===== src/rtl/risc_seq_ctrl.sv =====
// Sequencer for a tiny two-register RISC datapath: a 16-word program store,
// fetch/step/execute control and decoded datapath strobes.
module risc_seq_ctrl #(
  parameter int CNT_W = 8
) (
  input  logic             clk,
  input  logic             rst,
  input  logic             load_valid,
  output logic             load_ready,
  input  logic [3:0]       load_addr,
  input  logic [7:0]       load_data,
  input  logic             start,
  input  logic             step_mode,
  input  logic             step,
  output logic [3:0]       pc,
  output logic [1:0]       alu_op,
  output logic             rf_we,
  output logic             rf_waddr,
  output logic             rf_wsel,
  output logic [3:0]       imm,
  output logic             busy,
  output logic             halted,
  output logic [CNT_W-1:0] retired
);

  typedef enum logic [2:0] {
    S_IDLE,
    S_FETCH,
    S_WAIT,
    S_EXEC,
    S_HALTED
  } state_t;

  state_t           state, state_nx;
  logic [7:0]       imem [16];
  logic [7:0]       ir, ir_nx;
  logic [3:0]       pc_nx;
  logic [CNT_W-1:0] retired_nx;
  logic [3:0]       opcode;

  assign opcode = ir[7:4];
  assign imm    = ir[3:0];

  always_comb begin
    load_ready = (state == S_IDLE) || (state == S_HALTED);
    busy       = (state == S_FETCH) || (state == S_WAIT) || (state == S_EXEC);
    halted     = (state == S_HALTED);
  end

  // Program store has no reset so a loaded program survives rst.
  always_ff @(posedge clk) begin
    if (rst && load_valid && load_ready) begin
      imem[load_addr] <= load_data;
    end
  end

  always_ff @(posedge clk) begin
    if (!rst) begin
      state   <= S_IDLE;
      pc      <= '0;
      ir      <= '0;
      retired <= '0;
    end else begin
      state   <= state_nx;
      pc      <= pc_nx;
      ir      <= ir_nx;
      retired <= retired_nx;
    end
  end

  always_comb begin
    state_nx   = state;
    pc_nx      = pc;
    ir_nx      = ir;
    retired_nx = retired;
    case (state)
      S_IDLE, S_HALTED: begin
        if (start) begin
          state_nx   = S_FETCH;
          pc_nx      = '0;
          retired_nx = '0;
        end
      end
      S_FETCH: begin
        ir_nx    = imem[pc];
        state_nx = step_mode ? S_WAIT : S_EXEC;
      end
      S_WAIT: begin
        if (step) begin
          state_nx = S_EXEC;
        end
      end
      S_EXEC: begin
        retired_nx = retired + CNT_W'(1);
        state_nx   = S_FETCH;
        case (opcode)
          4'h6:    pc_nx = ir[3:0];
          4'h7:    state_nx = S_HALTED;
          default: pc_nx = pc + 4'd1;
        endcase
      end
      default: state_nx = S_IDLE;
    endcase
  end

  // Datapath strobes are only meaningful during the single EXEC cycle.
  always_comb begin
    rf_we    = 1'b0;
    rf_wsel  = 1'b0;
    rf_waddr = 1'b0;
    alu_op   = 2'd0;
    if (state == S_EXEC) begin
      case (opcode)
        4'h0, 4'h1, 4'h2, 4'h3: begin
          rf_we  = 1'b1;
          alu_op = opcode[1:0];
        end
        4'h4: begin
          rf_we    = 1'b1;
          rf_wsel  = 1'b1;
          rf_waddr = ir[2];
        end
        default: ;
      endcase
    end
  end

endmodule


===== config.mk =====
export PLATFORM = asap7
export DESIGN_NAME = risc_seq_ctrl
export DESIGN_NICKNAME = d
export VERILOG_FILES = /design/src/rtl/risc_seq_ctrl.sv
export SDC_FILE = /design/constraint.sdc
export NUM_CORES = 1
export LEC_CHECK = 0
export ABC_AREA = 0
export BUFFER_PORTS_ARGS = -buffer_cell BUFx4_ASAP7_75t_R
export CORE_ASPECT_RATIO = 1.4
export CORE_UTILIZATION = 50
export CORNER = TC
export CTS_CLUSTER_SIZE = 8
export DETAILED_ROUTE_END_ITERATION = 6
export GPL_TIMING_DRIVEN = 1
export MAX_ROUTING_LAYER = M5
export PLACE_DENSITY_LB_ADDON = 0.25
export SETUP_SLACK_MARGIN = 20.0
export SLEW_MARGIN = 20
export SYNTH_ARGS = -nofsm -noshare
export SYNTH_HDL_FRONTEND = slang
export SYNTH_SLANG_ARGS = --single-unit

===== constraint.sdc =====
# times in ps, capacitances in fF
create_clock -name clk -period 340 [get_ports clk]
set_clock_uncertainty 20 [all_clocks]
set_input_delay 0 -clock clk [delete_from_list [all_inputs] [get_ports clk]]
set_output_delay 0 -clock clk [all_outputs]
set_load 10 [all_outputs]

==> results.toml, run 1 <==
[synth]
ys_top_cells_by_area = "DFFHQNx1, AO21x1, NOR2x1"
yosysTopAreaCell = "DFFHQNx1"
netlist_area_sq_um = 104
avgSynthCellArea_sq_um = 0.128
ys_ff_latch = 151
yosys_warnings = 1
ys_seq_area_share_pct = 42.1
post-synth-top-count-cell = "AO21x1"
ys_types = 32
ys_top_cells_by_count = "AO21x1, DFFHQNx1, NOR2x1"
synthCells = 819
syn-num-nets = 837
ys.flop_type = "DFFHQNx1"
synth_top_area_share_pct = 42.1
async_reset_ff_share_pct = 0

[routing]
firstDrtPassIters = 4
routed_via_density = 7.01
drc = 0
routedWlPerCell_um = 2.12
m4_length_um = 193
dr_wl_m3_mm = 1.14
drtAntennaViolNets = 0
wl_m2_um = 846
dr.first_iter.drc_count = 231
routed_wl_mm = 2.21
route.vias.total = 7279

[clock_tree]
cts_buffers = 17
tritoncts = "done"
clock_sinks = 151
clkSlewWorstSetupHoldPaths_ps = 16
clock_latency_ps = 87
htree_num_levels = 4
cts_root_buf = "BUFx4"
cts.path.max_buffers = 2

[layout]
area_delta_synth_final_pct = 13.9
drive_gt1_share_pct = 32.7
final_nets = 920
n_antenna_cell = 0

[global_route]
grt_pass1_wl_mm = 3.44
grt_pass1_vias = 6801
grtUsageTotal_pct = 13.2
overflow = 0
grt_max_degree = 49

[sta]
maxSlewViolCount = 0
relSlewSlack_pct = 53.4
tightest_slew_ps = 149
achievable-frequency_mhz = 3200
rsz0062_at_grt = "false"
setup-tns-final_ps = 0
final.period_utilization_pct = 92.0
setup_ws_ps = 27.3
whs_ps = 2.51
period_minus_slack_ps = 313
finalSetupViolCount = 0
finalHoldViolCount = 0

[worst_setup_path]
arrival_ps = 365
end_kind = "flip-flop"
critPathLaunch = "state[0]"
ff2ff_path_depth = 7
timing.rr.start = "state[0]"
crit_required_ps = 393
ff2ff_setup_slack_ps = 27
worst_setup_path_start_kind = "flip-flop"
crit_type = "flip-flop to flip-flop"
cp_max_fo = 9
setup.worst_path.end = "imem[1][7]"
timing.rr.end = "imem[1][7]"

[outcome]
status = "completed"

[min_path]
hp-class = "input pin to flip-flop"

[floorplan]
die_x_um = 14.2
dieArea_sq_um = 272
rows = 63
die_h_um = 19.1
core_area_sq_um = 207
io_pins = 42
start_util_pct = 50.6

[placed_design]
hpwl_mm = 1.47
pre_cts_slack_ps = 49.2
globalplace.congestion = 0.626
io_buffers = 41

[power]
p_leak_uw = 0.107
vdd_drop_max_mv = 6.34
power.total_uw = 1860
cellPowerDensity_nw_per_um2 = 15700

[run]
maxCapViolations = 0
timing repair:
action                                  4_1_cts  5_1_grt
setup buffers                                 3        1
endpoints found under the setup margin        5        4
cloned                                        0        0
pin swaps                                     0        1
hold endpoints to repair                    151        1
hold buffers                                 68        1
gates resized for setup                      10        3
area by class of cell:
cell class,count,area (sq um)
Inverter,45,2.06
Fill cell,1051,87.6
Clock inverter,5,0.394
Timing Repair Buffer,127,10.9
Clock buffer,25,4.61
Tap cell,126,3.67
Multi-Input combinational cell,560,53.4
Sequential cell,151,44.0
through the flow:
step / instance area (sq um) / cells / utilization (%)
finish: 119 / 1039 / 57.6
global route: 119 / 1039 / 57.6
CTS: 119 / 1037 / 57.5
detailed placement: 108 / 936 / 52.3
global placement: 108 / 936 / 52.3
floorplan: 104 / 819 / -
power by group:
group	switching, uW	internal, uW
sequential	99.4	771
clock	197	279
combinational	213	304
worst min path at each step:
stage | from | endpoint | slack (ps) | depth (start not counted)
after floorplan | load_data[0] | imem[10][0] | -12 | 1
after global placement | start | retired[6] | 22 | 3
after detailed placement | start | retired[6] | 23 | 3
after CTS | load_addr[3] | imem[9][7] | 0.4 | 5
after global routing | load_addr[3] | imem[9][7] | 0.2 | 5
final | load_addr[3] | imem[9][7] | 3 | 5
cells in the final DEF (no fill, tap or decap), drive strengths merged:
cell type,count
AO21,166
XNOR2,1
NAND2,38
BUF,152
AND2,62
NAND3,1
AO31,1
AND3,40
OA21,25
DFFHQN,151
OR4,5
OAI21,2
AOI21,9
XOR2,2
AO32,1
AND4,5
INV,50
AOI22,18
OR3,28
OR2,6
OA211,26
AND5,4
NOR2,120
worst max-delay path, stage by stage (launching register included):
cell and delay (ps):
DFFHQNx1 55, BUFx3 21, AND4x2 45, AND3x2 41, AND2x4 32, BUFx2 36
AO21x1 24, BUFx2 18
kinds of logic after synthesis:
logic type	share of synthesized area, %
buf+inv	7.13
simple gates	26.9
xor+xnor	0.460
compound gates	23.4
flops	42.1
flip-flops by register name, summed over array words and instances (netlist names):
signal	count
state	3
pc	4
retired	8
imem	128
ir	8
per-layer routing:
| layer | vias up | global-route usage [%] | part of all wire (%) |
|---|---|---|---|
| M4 | 27 | 2.81 | 8.7 |
| M7 | - | - | 0 |
| M3 | 328 | 21.1 | 52 |
| M6 | 0 | - | 0 |
| M1 | 2920 | - | - |
| M2 | 4004 | 23.1 | 38 |
| M5 | 0 | 2.03 | 1.2 |
Power figures use the tool's default switching activity.
==> run 2, diff against run 1 <==
CORE_UTILIZATION = 55   (was 50)
==> run 2 against run 1 <==
Net effect:
- fmax shrank 0.34%
- critical path depth shrank 1
- highest routed layer unchanged
- largest cell class unchanged
- sequential share of layout area grew 0.054 points
- final cell count shrank 1.1%
- die area shrank 8.0%
==> results.toml, run 2 (synthesized netlist as in run 1, its figures left out) <==
[outcome]
status = "completed"

[power]
power_switching_uw = 506
cellPowerDensity_nw_per_um2 = 15800
vdd_drop_max_mv = 4.24
switching_share_pct = 26.9
internal_power_uw = 1370
p_seq_share_pct = 46.5
p_clk_share_pct = 26.5
comb_power_share_pct = 27.0
p_leak_uw = 0.108

[sta]
setup_ws_ps = 26.2
final.period_utilization_pct = 92.3
maxSlewViolCount = 0
rsz0062_at_grt = "true"
achievable-frequency_mhz = 3190
setup-tns-final_ps = 0
finalSetupViolCount = 0
tightest_slew_ps = 156
whs_ps = 4.37
relSlewSlack_pct = 51.3
finalHoldViolCount = 0
period_minus_slack_ps = 314

[routing]
m4_length_um = 181
drc = 0
drtAntennaViolNets = 0
wl_m2_um = 827
firstDrtPassIters = 4
dr.first_iter.drc_count = 186
dr_wl_m3_mm = 1.09
routedWlPerCell_um = 2.07
routed_wl_mm = 2.13
route.vias.total = 7284
routed_via_density = 7.09

[layout]
layout_commonest_cell = "AO21x1"
largest_register_ffs = 128
regArea_sq_um = 44.0
n_antenna_cell = 0
area_delta_synth_final_pct = 13.8
largestRegisters = "imem (128), ir (8), retired (8)"
fillers = 976
final_cell_mix = "AO21x1, DFFHQNx1, NOR2x1, BUFx2, AND2x2"
drive_gt1_share_pct = 32.4
regMostFlops = "imem"
final_nets = 915
multiInputGateArea_sq_um = 53.3

[global_route]
overflow = 0
grtUsageTotal_pct = 13.9
grt_pass1_wl_mm = 3.40
grt_max_degree = 33
grt_pass1_vias = 6794

[floorplan]
die_h_um = 18.3
core_area_sq_um = 188
start_util_pct = 55.6
die_x_um = 13.6
io_pins = 42
dieArea_sq_um = 250
rows = 60

[worst_setup_path]
crit_family = "simple AND/OR/NAND/NOR gates"
setup.worst_path.end = "pc[0]"
worst_setup_path_start_kind = "flip-flop"
path_buf_inv = 2
ff2ff_path_depth = 6
cp_max_fo = 12
crit_required_ps = 386
timing.rr.end = "pc[0]"
critPathLaunch = "state[1]"
cp.depth = 6
cp_slowest_cell = "OR3x1"
ff2ff_setup_slack_ps = 26
path_cells = "BUFx6f -> BUFx3 -> OR3x1 -> OR4x1 -> OA211x2 -> NOR2x1"
timing.rr.start = "state[1]"
crit_type = "flip-flop to flip-flop"
slowest_delay_ps = 63
arrival_ps = 360
end_kind = "flip-flop"

[run]
maxCapViolations = 0

[placed_design]
globalplace.congestion = 0.622
pre_cts_slack_ps = 40.3
hpwl_mm = 1.41
io_buffers = 41

[clock_tree]
tritoncts = "done"
cts.path.max_buffers = 2
cts_root_buf = "BUFx4"
cts_buffers = 17
clkSlewWorstSetupHoldPaths_ps = 15
htree_num_levels = 4
clock_latency_ps = 86
clock_sinks = 151

[min_path]
min-delay-start = "load_data[7]"
hp-class = "input pin to flip-flop"
==> run 2: what timing repair did <==
| item | in CTS | in global routing |
|---|---|---|
| pin swaps | 2 | 0 |
| hold buffers | 65 | 0 |
| resized for setup | 7 | 8 |
| setup endpoints to repair | 5 | 5 |
| setup buffers | 1 | 0 |
| hold endpoints to repair | 151 | 0 |
==> run 2: how the worst min path moves through the flow <==
stage	to	slack [ps]	cells past startpoint
after detailed placement	retired[6]	24	3
final	imem[0][7]	4	5
after global placement	retired[6]	23	3
after CTS	imem[15][5]	0.9	6
after global routing	imem[7][5]	2	5
after floorplan	imem[10][0]	-12	1
==> run 2: cell type report <==
class	instances	area share (%)
clock buffers	25	4.08
clock inverters	5	0.331
well taps	120	2.94
flip-flops and latches	151	37.1
inverters	45	1.72
multi-input cells	560	44.8
repair buffers	122	9.03
==> run 2: power by group through the flow <==
stage	combinational (uW)	clock (uW)	sequential (uW)
3_5_place_dp	475	0	887
3_3_place_gp	469	0	885
5_1_grt	530	516	880
2_1_floorplan	435	0	875
4_1_cts	505	500	872
6_report	508	498	872
==> run 2: per-stage QoR <==
stage	instance area, sq um	utilization (%)	power [uW]	instances
2_1_floorplan	104	-	1310	819
5_1_grt	119	63.2	1930	1028
3_3_place_gp	108	57.5	1350	932
4_1_cts	118	63.0	1880	1028
6_report	119	63.2	1880	1028
3_5_place_dp	108	57.5	1360	932
==> run 2: worst reg2reg max path, stage delays in order, from the launching register on <==
cell,delay (ps)
DFFHQNx1,58
BUFx6f,24
BUFx3,25
OR3x1,63
OR4x1,50
OA211x2,39
NOR2x1,16
==> run 2: layer usage <==
metal  global-route usage (%)  up-vias  part of all wire, %
M4                       2.60       28                  8.5
M7                          -        -                    0
M2                       24.8     3968                   39
M3                       22.4      378                   51
M1                          -     2910                    -
M5                       2.09        0                  1.2
M6                          -        0                    0
==> run 3, diff against run 2 <==
--- a/constraint.sdc
+++ b/constraint.sdc
@@ -4,3 +4,3 @@
 set_input_delay 0 -clock clk [delete_from_list [all_inputs] [get_ports clk]]
 set_output_delay 0 -clock clk [all_outputs]
-set_load 10 [all_outputs]
+set_load 2 [all_outputs]
==> run 3 against run 2 <==
Net effect:
- register-to-register slack gained 4 ps
- core utilization grew 0.50 points
- final area grew 0.78%
- sequential power is essentially flat
- final cell count grew 0.88%
- clock power grew 7.4%
- highest routed layer unchanged
==> results.toml, run 3 (synthesized netlist as in run 1, its figures left out) <==
[outcome]
status = "completed"

[clock_tree]
cts_buffers = 17
clock_sinks = 151
clkSlewWorstSetupHoldPaths_ps = 16
clock_latency_ps = 87
cts_root_buf = "BUFx4"
htree_num_levels = 4
cts.path.max_buffers = 2
tritoncts = "done"

[routing]
routed_via_density = 6.93
firstDrtPassIters = 4
dr.first_iter.drc_count = 133
wl_m2_um = 790
routed_wl_mm = 2.07
m4_length_um = 161
route.vias.total = 7186
dr_wl_m3_mm = 1.08
routedWlPerCell_um = 1.99
top_layer_used = "M5"
drtAntennaViolNets = 0
drc = 0

[worst_setup_path]
crit_family = "simple AND/OR/NAND/NOR gates"
end_kind = "flip-flop"
cp_max_fo = 16
worst_setup_path_start_kind = "flip-flop"
arrival_ps = 369
path_buf_inv = 3
path_cells = "AND4x2 -> AND5x2 -> BUFx2 -> BUFx2 -> NOR2x1 -> AO21x1 -> BUFx2"
slowest_delay_ps = 58
crit_top_cell = "BUFx2"
crit_required_ps = 399
crit_type = "flip-flop to flip-flop"
cp_slowest_cell = "DFFHQNx1"

[placed_design]
hpwl_mm = 1.39
globalplace.congestion = 0.650
dp_cells = 932
io_buffers = 41
pre_cts_slack_ps = 46.9

[sta]
relSlewSlack_pct = 54.7
tightest_slew_ps = 145
maxSlewViolCount = 0
final.period_utilization_pct = 91.1
achievable-frequency_mhz = 3230
period_minus_slack_ps = 310
finalHoldViolCount = 0
finalSetupViolCount = 0
setup-tns-final_ps = 0
setup_ws_ps = 30.1
rsz0062_at_grt = "false"

[global_route]
overflow = 0
grt_pass1_vias = 6851
grtUsageTotal_pct = 13.5
grt_pass1_wl_mm = 3.30
grt_max_degree = 43

[layout]
n_antenna_cell = 0
post-route-util_pct = 63.7
area_delta_synth_final_pct = 14.7
final_cell_mix = "AO21x1, DFFHQNx1, NOR2x1, BUFx2, AND2x2"
layout_commonest_cell = "AO21x1"
regMostFlops = "imem"
drive_gt1_share_pct = 33.0
largestRegisters = "imem (128), ir (8), retired (8)"
largest_register_ffs = 128
final_nets = 922
stdcell_count = 1037

[floorplan]
start_util_pct = 55.6
rows = 60
dieArea_sq_um = 250
core_area_sq_um = 188
die_h_um = 18.3
die_x_um = 13.6
io_pins = 42

[run]
maxCapViolations = 0

[power]
cellPowerDensity_nw_per_um2 = 15900
p_leak_uw = 0.109
vdd_drop_max_mv = 4.68

[min_path]
hp-class = "input pin to flip-flop"
==> run 3: cell count changes in the layout (fill, tap and decap cells not counted), sizes merged <==
cell and change:
INV +1, BUF +8
==> run 3: worst paths after layout <==
check | start | to | slack [ps] | cells after the start
hold reg to reg | imem[12][4] | imem[12][4] | 45 | 2
setup / recovery | state[1] | imem[15][2] | 30 | 7
setup reg to reg | state[1] | imem[15][2] | 30 | 7
hold / removal | load_data[5] | imem[6][5] | 2 | 5
==> run 3: cell type report <==
class	count	area (sq um)
multi-input combinational	560	53.3
sequential	151	44.0
tap	120	3.50
clock buffer	26	5.23
clock inverter	6	0.554
inverter	45	2.08
timing repair buffer	129	11.1
fill	988	68.3
==> run 3: where the power goes <==
part | internal, uW | switching, uW | leakage (uW) | total, uW
registers | 771 | 98.4 | 0.0341 | 869
logic | 303 | 194 | 0.0666 | 497
clock network | 326 | 208 | 0.00846 | 535
total | 1400 | 501 | 0.109 | 1900
==> run 3: repair_timing <==
action,4_1_cts,5_1_grt
hold endpoints to repair,151,1
resized for setup,7,4
hold buffers,67,1
setup endpoints to repair,5,3
setup buffers,3,2
cloned,0,0
pin swaps,1,2
==> run 3: metrics by stage <==
step                      power [uW]  hold slack [ps]  instance area [sq um]
after floorplan                 1290            -11.8                    104
after detailed placement        1350             26.8                    108
after CTS                       1900            0.532                    119
final                           1900             2.21                    120
after global routing            1950            0.647                    120
after global placement          1340             24.0                    108
==> run 3: tightest hold or removal path, delay by kind of cell <==
kind | cells | cell delay [ps]
buffers and inverters | 4 | 90
AOI/OAI and AO/OA | 1 | 30
==> run 3: routing by layer <==
layer  vias up  track usage [%]
M5           0             2.22
M1        2926                -
M2        3901             23.1
M7           -                -
M6           0                -
M3         336             22.3
M4          23             2.65
